==> src/rtl/hazard_ctrl_pkg.sv <==
// -----------------------------------------------------------------------------
// hazard_ctrl_pkg
// Shared definitions for the pipeline hazard controller:
//   - default widths for register addresses and performance counters
//   - controller state type; each state names the cause of the action
//     that the controller took in the previous cycle
//   - helper that tells whether load-use detection is masked in a state
// -----------------------------------------------------------------------------
package hazard_ctrl_pkg;

    localparam int REG_AW_DEFAULT = 5;
    localparam int CNT_W_DEFAULT  = 16;

    typedef enum logic [1:0] {
        ST_RUN     = 2'b00,
        ST_LDSTALL = 2'b01,
        ST_FLUSH   = 2'b10,
        ST_MEMWAIT = 2'b11
    } state_e;

    // After a flush ID holds a NOP, and after a load-use stall ID/EX holds a
    // bubble; in both cases the comparison against ID/EX is stale for a cycle.
    function automatic logic lu_masked(input state_e st);
        logic masked;
        case (st)
            ST_FLUSH:   masked = 1'b1;
            ST_LDSTALL: masked = 1'b1;
            default:    masked = 1'b0;
        endcase
        return masked;
    endfunction

endpackage

==> src/rtl/hazard_ctrl_detect.sv <==
// -----------------------------------------------------------------------------
// hazard_detect
// Purely combinational load-use detector. A load in EX whose destination is
// read by the instruction in ID cannot be forwarded in time.
// Ports:
//   ex_memread   : ID/EX holds a load
//   ex_rd        : destination register held in ID/EX
//   id_rs1       : first source register of the ID instruction
//   id_rs2       : second source register of the ID instruction
//   id_uses_rs2  : ID instruction actually reads rs2
//   load_use     : hazard detected (register 0 never counts)
// -----------------------------------------------------------------------------
module hazard_detect
    import hazard_ctrl_pkg::*;
#(
    parameter int REG_AW = REG_AW_DEFAULT
) (
    input  logic              ex_memread,
    input  logic [REG_AW-1:0] ex_rd,
    input  logic [REG_AW-1:0] id_rs1,
    input  logic [REG_AW-1:0] id_rs2,
    input  logic              id_uses_rs2,
    output logic              load_use
);

    logic rd_nonzero_s;
    logic rs1_hit_s;
    logic rs2_hit_s;

    assign rd_nonzero_s = (ex_rd != {REG_AW{1'b0}});
    assign rs1_hit_s    = (ex_rd == id_rs1);
    assign rs2_hit_s    = id_uses_rs2 & (ex_rd == id_rs2);
    assign load_use     = ex_memread & rd_nonzero_s & (rs1_hit_s | rs2_hit_s);

endmodule

==> src/rtl/hazard_ctrl.sv <==
// -----------------------------------------------------------------------------
// hazard_ctrl
// Pipeline hazard controller: memory freeze, taken-branch flush and load-use
// stall, with saturating stall/flush performance counters.
// Control outputs are Mealy (current state + inputs) so they act at the very
// next clock edge.
// Ports:
//   clk, reset            : clock, synchronous active-high reset
//   id_rs1, id_rs2        : ID source registers
//   id_uses_rs2           : ID instruction reads rs2
//   ex_memread, ex_rd     : load flag / destination held in ID/EX
//   branch_taken          : taken branch/jump resolved in EX
//   mem_req, mem_ready    : MEM data access pending / completing
//   pc_write, ifid_write  : PC and IF/ID update enables
//   ifid_flush            : load NOP into IF/ID
//   idex_bubble           : load zero control into ID/EX
//   idex_hold, exmem_hold : hold ID/EX and EX/MEM
//   state                 : current controller state
//   stall_cnt, flush_cnt  : saturating performance counters
// -----------------------------------------------------------------------------
module hazard_ctrl
    import hazard_ctrl_pkg::*;
#(
    parameter int REG_AW = REG_AW_DEFAULT,
    parameter int CNT_W  = CNT_W_DEFAULT
) (
    input  logic              clk,
    input  logic              reset,
    input  logic [REG_AW-1:0] id_rs1,
    input  logic [REG_AW-1:0] id_rs2,
    input  logic              id_uses_rs2,
    input  logic              ex_memread,
    input  logic [REG_AW-1:0] ex_rd,
    input  logic              branch_taken,
    input  logic              mem_req,
    input  logic              mem_ready,
    output logic              pc_write,
    output logic              ifid_write,
    output logic              ifid_flush,
    output logic              idex_bubble,
    output logic              idex_hold,
    output logic              exmem_hold,
    output logic [1:0]        state,
    output logic [CNT_W-1:0]  stall_cnt,
    output logic [CNT_W-1:0]  flush_cnt
);

    state_e            state_q;
    state_e            state_d;
    logic [CNT_W-1:0]  stall_cnt_q;
    logic [CNT_W-1:0]  stall_cnt_d;
    logic [CNT_W-1:0]  flush_cnt_q;
    logic [CNT_W-1:0]  flush_cnt_d;

    logic              load_use_s;
    logic              freeze_s;
    logic              flush_act_s;
    logic              stall_act_s;

    hazard_detect #(
        .REG_AW (REG_AW)
    ) u_detect (
        .ex_memread  (ex_memread),
        .ex_rd       (ex_rd),
        .id_rs1      (id_rs1),
        .id_rs2      (id_rs2),
        .id_uses_rs2 (id_uses_rs2),
        .load_use    (load_use_s)
    );

    // Priority chain: a stalled memory access freezes everything, so a branch
    // seen during the freeze is only acted on in the release cycle.
    assign freeze_s    = mem_req & ~mem_ready;
    assign flush_act_s = ~freeze_s & branch_taken;
    assign stall_act_s = ~freeze_s & ~branch_taken & load_use_s & ~lu_masked(state_q);

    // State register
    always_ff @(posedge clk) begin
        if (reset) begin
            state_q <= ST_RUN;
        end else begin
            state_q <= state_d;
        end
    end

    // Next-state logic: the state records why the controller acted this cycle
    always_comb begin
        state_d = ST_RUN;
        if (reset) begin
            state_d = ST_RUN;
        end else if (freeze_s) begin
            state_d = ST_MEMWAIT;
        end else if (flush_act_s) begin
            state_d = ST_FLUSH;
        end else if (stall_act_s) begin
            state_d = ST_LDSTALL;
        end else begin
            state_d = ST_RUN;
        end
    end

    // Output decode
    always_comb begin
        pc_write    = 1'b1;
        ifid_write  = 1'b1;
        ifid_flush  = 1'b0;
        idex_bubble = 1'b0;
        idex_hold   = 1'b0;
        exmem_hold  = 1'b0;
        if (reset) begin
            pc_write    = 1'b0;
            ifid_write  = 1'b0;
            ifid_flush  = 1'b1;
            idex_bubble = 1'b1;
        end else if (freeze_s) begin
            pc_write    = 1'b0;
            ifid_write  = 1'b0;
            idex_hold   = 1'b1;
            exmem_hold  = 1'b1;
        end else if (flush_act_s) begin
            ifid_flush  = 1'b1;
            idex_bubble = 1'b1;
        end else if (stall_act_s) begin
            pc_write    = 1'b0;
            ifid_write  = 1'b0;
            idex_bubble = 1'b1;
        end else begin
            pc_write    = 1'b1;
            ifid_write  = 1'b1;
        end
    end

    // Counter next values; both saturate at all-ones
    always_comb begin
        stall_cnt_d = stall_cnt_q;
        flush_cnt_d = flush_cnt_q;
        if (~pc_write && (stall_cnt_q != {CNT_W{1'b1}})) begin
            stall_cnt_d = stall_cnt_q + {{(CNT_W-1){1'b0}}, 1'b1};
        end else begin
            stall_cnt_d = stall_cnt_q;
        end
        if (flush_act_s && (flush_cnt_q != {CNT_W{1'b1}})) begin
            flush_cnt_d = flush_cnt_q + {{(CNT_W-1){1'b0}}, 1'b1};
        end else begin
            flush_cnt_d = flush_cnt_q;
        end
    end

    // Counter registers
    always_ff @(posedge clk) begin
        if (reset) begin
            stall_cnt_q <= {CNT_W{1'b0}};
            flush_cnt_q <= {CNT_W{1'b0}};
        end else begin
            stall_cnt_q <= stall_cnt_d;
            flush_cnt_q <= flush_cnt_d;
        end
    end

    assign state     = state_q;
    assign stall_cnt = stall_cnt_q;
    assign flush_cnt = flush_cnt_q;

endmodule

==> config.mk <==
export PLATFORM = asap7
export DESIGN_NAME = hazard_ctrl
export DESIGN_NICKNAME = d
export VERILOG_FILES = /design/src/rtl/hazard_ctrl_pkg.sv /design/src/rtl/hazard_ctrl_detect.sv /design/src/rtl/hazard_ctrl.sv
export SDC_FILE = /design/constraint.sdc
export NUM_CORES = 1
export LEC_CHECK = 0
export BUFFER_PORTS_ARGS = -buffer_cell BUFx3_ASAP7_75t_R
export CAP_MARGIN = 40
export CORE_ASPECT_RATIO = 1.2
export CORE_MARGIN = 0.5
export CORE_UTILIZATION = 48
export CORNER = BC
export DETAILED_ROUTE_END_ITERATION = 7
export GPL_TIMING_DRIVEN = 0
export PLACE_DENSITY = 0.89
export RECOVER_POWER = 100
export SKIP_CTS_REPAIR_TIMING = 1
export SLEW_MARGIN = 20
export SYNTH_ARGS = -nofsm -noshare
export SYNTH_HDL_FRONTEND = slang
export SYNTH_HIERARCHICAL = 1
export SYNTH_MINIMUM_KEEP_SIZE = 0
export SYNTH_SLANG_ARGS = --single-unit
==> constraint.sdc <==
# times in ps, capacitances in fF
create_clock -name clk -period 215 [get_ports clk]
set_clock_uncertainty 15 [all_clocks]
set_input_delay 10.75 -clock clk [delete_from_list [all_inputs] [get_ports clk]]
set_output_delay 10.75 -clock clk [all_outputs]
set_load 1 [all_outputs]
### Word level (Yosys, flattened, before mapping)

Index checks and enable logic that the tools add are counted.

| word-level totals | value |
|---|---|
| input port bits | 22 |
| output and inout port bits | 40 |
| register bits | 34 |

| operators by class | value |
|---|---|
| multiplexer cells | 17 |
| equal/unequal tests | 6 |
| bitwise logic cells | 14 |
| add/sub/neg operators | 2 |
| reductions and logical operators | 4 |

Operators with widths:

| operator | number |
|---|---|
| $add A16 B1 Y16 const B | 2 |
| $ne A16 B16 Y1 const B | 2 |
| $mux W1 | 15 |
| $eq A5 B5 Y1 | 2 |
| $and A1 B1 Y1 | 8 |
| $not A1 Y1 | 5 |
| $reduce_bool A5 Y1 | 1 |
| $mux W2 | 2 |
| $eq A2 B1 Y1 const B | 1 |
| $eq A2 B2 Y1 const B | 1 |
| $logic_and A1 B1 Y1 | 2 |
| $reduce_or A2 Y1 | 1 |
| $or A1 B1 Y1 | 1 |

### Logic depth before layout (Yosys ltp)

Gate-level depths: netlist of run 1.

| logic depth | value |
|---|---|
| depth after elaboration | 12 |
| mapped depth | 10 |
| mapped depth without buffers | 8 |

### Cells and area by module

The synthesis of run 1 kept the hierarchy.

By module, submodules not included:

| module | area an instance (µm²) | cells an instance | times used | sequential area each (µm²) |
|---|---|---|---|---|
| hazard_ctrl | 26.040 | 217 | 1 | 9.914 |
| hazard_detect | 2.202 | 15 | 1 | 0.000 |

### Least setup slack after synthesis of run 1

OpenSTA, ideal clock, no wires.

| path | value |
|---|---|
| kind | input to register |
| start point | input port id_rs2[4] |
| end point | register stall_cnt_q[14], in the netlist stall_cnt[14] |
| data required time | 184.8 ps |
| cell stages on the path | 10 |
| arrival | 199.9 ps |
| path slack | -15.0 ps |
| library setup time | 15.2 ps |
| cells stage by stage | XNOR2x1 -> AND4x1 -> AND3x1 -> OA211x2 -> AO32x1 -> BUFx2 -> OA211x2 -> BUFx2 -> AND5x1 -> AO21x1 |

| on the way | value |
|---|---|
| cells in the longest elaborated chain, start to end | 12 |

Ends and longest elaborated chain:

| what | line | source |
|---|---|---|
| from (decl) | hazard_ctrl.sv:30 | `input logic [REG_AW-1:0] id_rs2,` |
| $eq A5 B5 Y1 | hazard_ctrl_detect.sv:32 | `assign rs2_hit_s = id_uses_rs2 & (ex_rd == id_rs2);` |
| $and A1 B1 Y1 | hazard_ctrl_detect.sv:32 |  |
| $or A1 B1 Y1 | hazard_ctrl_detect.sv:33 | `assign load_use = ex_memread & rd_nonzero_s & (rs1_hit_s \| rs2_hit_s);` |
| $and A1 B1 Y1 | hazard_ctrl_detect.sv:33 |  |
| via load_use_s | hazard_ctrl.sv:55 | `logic load_use_s;` |
| $and A1 B1 Y1 (2 in series) | hazard_ctrl.sv:75 | `assign stall_act_s = ~freeze_s & ~branch_taken & load_use_s & ~lu_masked(state_q);` |
| $mux W1 | hazard_ctrl.sv:123 | `end else if (stall_act_s) begin` |
| $mux W1 | hazard_ctrl.sv:120 | `end else if (flush_act_s) begin` |
| $mux W1 | hazard_ctrl.sv:115 | `end else if (freeze_s) begin` |
| $mux W1 | hazard_ctrl.sv:110 | `if (reset) begin` |
| $not A1 Y1 | hazard_ctrl.sv:137 | `if (~pc_write && (stall_cnt_q != {CNT_W{1'b1}})) begin` |
| $logic_and A1 B1 Y1 | hazard_ctrl.sv:137 |  |
| to (signal assigned) | hazard_ctrl.sv:152 | `stall_cnt_q <= {CNT_W{1'b0}};` |
| to (signal assigned) | hazard_ctrl.sv:155 | `stall_cnt_q <= stall_cnt_d;` |
| to (decl) | hazard_ctrl.sv:50 | `logic [CNT_W-1:0] stall_cnt_q;` |

The timed path passes the listed nets, and every way through them passes these cells.
A chain may end at the register's enable or synchronous reset.

### Final worst setup path of run 1

| path | value |
|---|---|
| start point | register flush_cnt_q[0], in the netlist flush_cnt[0] |
| end point | register flush_cnt_q[9], in the netlist flush_cnt[9] |

| on the way | value |
|---|---|
| cells in the longest elaborated chain, start to end | 2 |
| elaborated cells on any way between the ends | 3 |
| those cells by class | add/sub: 1; eq/ne: 1; reduce/logical: 1 |

Ends and longest elaborated chain:

| what | line | source |
|---|---|---|
| from (decl) | hazard_ctrl.sv:52 | `logic [CNT_W-1:0] flush_cnt_q;` |
| from (signal assigned) | hazard_ctrl.sv:153 | `flush_cnt_q <= {CNT_W{1'b0}};` |
| from (signal assigned) | hazard_ctrl.sv:156 | `flush_cnt_q <= flush_cnt_d;` |
| branches (longest 2 deep; another with $add A16 B1 Y16) | -- |  |

Several ways; the timed one is not identified.

==> results.toml, run 1 <==
[route]
wl_per_cell_um = 1.497
drtIter0Drc = 36
first_pass_iters = 3
num_vias = 2370
drc = 0
ant_nets = 0
routed_wl_um = 578
routed_via_density = 6.140

[setup_path]
setup.worst_path.start = "flush_cnt[0]"
cp_max_fo = 6
start_kind = "flip-flop"
worstPathCellList = "OR4x2 -> OR3x1 -> BUFx3 -> OAI21x1 -> BUFx6f -> OR3x1 -> AND3x1"
arrival_ps = 241
timing.rr.start = "flush_cnt[0]"
critPathMaxStageDelay_ps = 49
cp.required_ps = 233
worst_setup_path_end_kind = "flip-flop"
cp_common_cell = "OR3x1"
worstSetupPathType = "reg2reg"
crit_slowest_cell = "DFFHQNx2"

[logic_synthesis]
syn_area_per_cell_um2 = 0.1217
ys_seq_area_frac = 0.3511
ys_seq_elements = 34
syn_area_um2 = 28.24
yosysMostFrequentCell = "INVx1"
synth_top_cell_by_area = "DFFHQNx1"
synthAdderAreaFrac = 0
yosys.cell_types.count = 28
synthXorXnorAreaFrac = 0.08209
synthArstFlopShare = 0
synth_common_cells = "41 x INVx1, 34 x DFFHQNx1, 14 x AO21x1"
ys_top_cells_by_area = "DFFHQNx1 35%, INVx1 6.4%, XNOR2x2 5.1%"
synthSimpleGateAreaFrac = 0.2922
synth_top_area_frac = 0.3511
synth-main-ff-cell = "DFFHQNx1"
synth_compound_area_frac = 0.1797
synth_comb_area_leader = "simple AND/OR/NAND/NOR gates"
syn-num-nets = 254
synthCells = 232
yosys_warnings = 33

[clock_tree]
clk_pin_slew_ps = 24
tritoncts = "done"
root_buffer = "BUFx2"
ctsHtreeMaxLevel = 2
cts_buffers = 5
clock_sinks = 34
ctsLongestPathBuffers = 2
clk_latency_ps = 38

[timing]
maxSlewHeadroom = 0.8468
tightest_slew_ps = 49.01
fin_crit_ps = 222.4
finalSetupViolations = 12
period_share = 1.035
rsz0062_at_grt = "yes"
hold_viol_final = 0
setup_ws_ps = -7.421
fin_setup_tns_ps = -38.16
max_freq_ghz = 4.496
holdWs_ps = 1.809
maxSlewViolCount = 0

[pwr]
vdd_drop_max_mv = 3.441
powerDensity_nw_per_um2 = 12900
clkPwrFrac = 0.328
switchingPower_uw = 120.4
sequentialPowerShare = 0.501
leakagePower_nw = 25.71
p_comb_frac = 0.170
swShare = 0.2457
p_int_uw = 369.6

[floorplan]
core_region_area_um2 = 55.99
die_h_um = 9.402
initial_core_util = 0.5044
die_width_um = 8.002
num_rows = 30
io_pins = 62
dieArea_um2 = 75.23

[layout]
seqCellArea_um2 = 9.973
fin_area_um2 = 37.98
drive_above_1_share = 0.4724
fin_util = 0.6784
antennaDiodeCount = 0
fin_nets = 347
area_growth_pct = 34.49
nFillCells = 301
multiInputGateArea_um2 = 15.70

[global_routing]
grt_overflow_total = 0
grt_pass1_wl_um = 878
grt_max_degree = 11
first_global_vias = 2227
grt_usage = 0.08931

[run]
maxCapViolCount = 0

[min_path]
min_from = "mem_req"
min_path_type = "in2reg"

[placement]
place_ws_ps = -31.77
placed_area_um2 = 35.44
hpwl_um = 410.2
io_buffers = 61
routabilityCongestion = 0.5360

[outcome]
status = "finished with violations"
violations = "negative setup slack"
power by group through the flow:
stage | clock network (mW) | logic (mW) | registers (mW)
after floorplan | 0 | 0.0454 | 0.255
after global placement | 0 | 0.0728 | 0.256
after detailed placement | 0 | 0.0736 | 0.256
after CTS | 0.161 | 0.0738 | 0.246
after global routing | 0.168 | 0.0865 | 0.246
final | 0.161 | 0.0835 | 0.246
state kept, by name, summed over array words and instances (netlist names):
| register | flops |
|---|---|
| stall_cnt | 16 |
| flush_cnt | 16 |
| state | 2 |
per-stage QoR:
stage	total power, mW	std cells
after detailed placement	0.3292	353
after global routing	0.5002	386
final	0.4900	386
after global placement	0.3283	353
after floorplan	0.3006	232
after CTS	0.4805	361
logic make-up after synthesis:
group | count (synthesis)
and+or+nand+nor | 85
DFF | 34
xor gates and xnor gates | 14
buffers and inverters | 52
AOI/OAI and AO/OA | 47
cells in the final DEF (no fill, tap or decap), types with 4 or more instances in the layout:
master	netlist	routed
NAND2x1	8	8
NOR2x1	13	12
OR4x1	9	9
BUFx2	9	53
INVx1	41	41
DFFHQNx2	0	4
DFFHQNx1	34	30
BUFx3	1	47
XNOR2x2	9	9
OR3x1	13	13
AND5x1	4	4
OAI21x1	4	4
XNOR2x1	5	5
OA211x2	10	10
OA21x2	10	10
AOI21x1	6	6
NOR3x1	4	4
AND2x2	7	7
AND3x1	13	13
OR2x2	5	5
AO21x1	14	14
layer usage:
layer | track usage | wire, um | up-vias
M1 | - | - | 964
M2 | 0.1673 | 192 | 1219
M3 | 0.1891 | 314 | 153
M4 | 0.03784 | 48 | 34
M5 | 0.04016 | 22 | 0
M6 | 0 | 0 | 0
M7 | 0 | 0 | -
worst max-delay path: cells and delay by family (launching register included):
kind,cells,cell delay (ps)
AND/OR/NAND/NOR,4,95
buffers and inverters,2,36
flip-flops,1,49
AO/OA/AOI/OAI,1,20
cell type report:
class / count / share of cell area
multi-input cells: 146 / 0.4134
repair buffers: 89 / 0.1919
flip-flops and latches: 34 / 0.2626
inverters: 41 / 0.04722
well taps: 60 / 0.04607
clock buffers: 8 / 0.02073
plain buffers: 8 / 0.01804
final timing paths:
check / slack (ps) / cells past startpoint / end
max: -7 / 7 / flush_cnt[9]
max reg2reg: -7 / 7 / flush_cnt[9]
min reg2reg: 26 / 1 / stall_cnt[15]
min: 2 / 5 / state[1]
Power figures use the tool's default switching activity.
==> inputs of run 2 (changes only) <==
--- a/config.mk
+++ b/config.mk
@@ -19,6 +19,4 @@
 export SLEW_MARGIN = 20
 export SYNTH_ARGS = -nofsm -noshare
 export SYNTH_HDL_FRONTEND = slang
-export SYNTH_HIERARCHICAL = 1
-export SYNTH_MINIMUM_KEEP_SIZE = 0
 export SYNTH_SLANG_ARGS = --single-unit
==> run 2 against run 1 <==
The flow still finishes with violations (negative setup slack); synthesized area down 2.5%; clock-buffer cell count down 1; register-to-register slack worse by 14 ps; power down 8.8%; clock power down 24%; setup slack worse by 14 ps; sequential share of layout area up 0.36 points; core utilization down 0.49 points; die area down 2.2%; final area down 1.5%; synthesized cell count down 1.3%; highest routed layer unchanged.
==> results.toml, run 2 <==
[logic_synthesis]
synth_compound_area_frac = 0.1017
syn_area_per_cell_um2 = 0.1202
syn_area_um2 = 27.53
synth_top_cell_by_area = "DFFHQNx1"
ys_top_cells_by_area = "DFFHQNx1 36%, XNOR2x2 8.2%, AND3x1 6.7%"
yosys.cell_types.count = 26
synthCells = 229
synth_common_cells = "39 x INVx1, 34 x DFFHQNx1, 21 x AND3x1"
synth_comb_area_leader = "simple AND/OR/NAND/NOR gates"
synth-main-ff-cell = "DFFHQNx1"
synthArstFlopShare = 0
ys_seq_area_frac = 0.3602
yosysMostFrequentCell = "INVx1"
synthXorXnorAreaFrac = 0.08792
syn-num-nets = 251
yosys_warnings = 1
synth_top_area_frac = 0.3602
synthAdderAreaFrac = 0
synthSimpleGateAreaFrac = 0.3591
ys_seq_elements = 34

[route]
routed_wl_um = 556
drc = 0
wl_per_cell_um = 1.444
routed_via_density = 6.109
num_vias = 2352
ant_nets = 0
drtIter0Drc = 37
first_pass_iters = 2

[pwr]
vdd_drop_max_mv = 3.026
powerDensity_nw_per_um2 = 11950
fin_total_pwr_uw = 447.0
leakagePower_nw = 25.84

[layout]
drive_above_1_share = 0.4800
final_cell_mix = "60 x BUFx2, 45 x BUFx3, 38 x INVx1"
fin_util = 0.6735
area_growth_pct = 35.91
layout_commonest_cell = "BUFx2"
antennaDiodeCount = 0
fin_nets = 347

[floorplan]
io_pins = 62
core_region_area_um2 = 55.55
die_width_um = 7.913
dieArea_um2 = 73.56
die_h_um = 9.296
initial_core_util = 0.4955
num_rows = 30

[clock_tree]
clock_sinks = 34
cts_buffers = 5
clk_pin_slew_ps = 22
clk_latency_ps = 37
ctsHtreeMaxLevel = 2
ctsLongestPathBuffers = 2
root_buffer = "BUFx2"
tritoncts = "done"

[timing]
maxSlewViolCount = 0
rsz0062_at_grt = "yes"
holdWs_ps = 5.248
hold_viol_final = 0
fin_crit_ps = 236.8
tightest_slew_ps = 38.91
period_share = 1.101
fin_setup_tns_ps = -295.2
setup_ws_ps = -21.78
finalSetupViolations = 25
maxSlewHeadroom = 0.8784
max_freq_ghz = 4.223

[setup_path]
ff2ff_path_depth = 6
path_depth = 6
critPathMaxStageDelay_ps = 49
cp_top_family = "simple AND/OR/NAND/NOR gates"
crit_slowest_cell = "DFFHQNx2"
worstPathCellList = "OR5x1 -> OR3x1 -> OR3x2 -> OR4x1 -> OA21x2 -> NOR3x2"
path_buf_inv = 0
start_kind = "flip-flop"
arrival_ps = 252
cp_max_fo = 5
worst_setup_path_end_kind = "flip-flop"
cp.required_ps = 230
worstSetupPathType = "reg2reg"

[outcome]
status = "finished with violations"
violations = "negative setup slack"

[global_routing]
grt_max_degree = 11
grt_overflow_total = 0
first_global_vias = 2129
grt_usage = 0.09089
grt_pass1_wl_um = 844

[placement]
hpwl_um = 400.8
io_buffers = 60
routabilityCongestion = 0.5136
place_ws_ps = -29.26

[run]
maxCapViolCount = 0

[min_path]
min_path_cells = 5
min_path_type = "in2reg"
==> run 2: layout make-up <==
type                       instances  area (um^2)
tap                               60        1.750
fill                             310        18.14
clock buffer                       7       0.5103
inverter                          39        1.720
sequential                        34        9.958
buffer                             9       0.7436
multi-input combinational        146        15.53
timing repair buffer              90        7.203
==> run 2: through the flow <==
step	cell area (um^2)	std cells
final	37.41	385
after global routing	37.41	385
after CTS	35.17	356
after detailed placement	34.66	349
after global placement	34.66	349
after floorplan	27.66	229
==> run 2: worst register-to-register path, stage by stage, from the launching register on <==
cell	delay, ps
DFFHQNx2	49
OR5x1	43
OR3x1	25
OR3x2	31
OR4x1	35
OA21x2	25
NOR3x2	8
==> run 2: layer usage <==
metal / vias up / global-route usage / wire length [um] / share of wire
M1: 950 / - / - / -
M2: 1206 / 0.1880 / 192 / 0.35
M3: 153 / 0.1860 / 285 / 0.51
M4: 43 / 0.02955 / 49 / 0.088
M5: 0 / 0.03853 / 29 / 0.052
M6: 0 / 0 / 0 / 0
M7: - / 0 / 0 / 0
==> run 2: final timing paths <==
kind	startpoint	end	slack [ps]
worst max-delay path	flush_cnt[3]	flush_cnt[13]	-22
worst min-delay path	reset	stall_cnt[7]	5
worst max register to register	flush_cnt[3]	flush_cnt[13]	-22
worst min register to register	stall_cnt[7]	stall_cnt[7]	24
==> run 2: cell families (layout without fill, tap and decap cells) <==
kind of cell / after synthesis / count (layout)
AO/OA/AOI/OAI: 29 / 29
XOR/XNOR: 15 / 15
buffers and inverters: 49 / 145
flip-flops: 34 / 34
AND/OR/NAND/NOR: 102 / 102
==> run 2: power by group <==
part           switching (mW)  internal [mW]
logic                  0.0336         0.0470
clock network          0.0788         0.0433
registers             0.00312          0.241
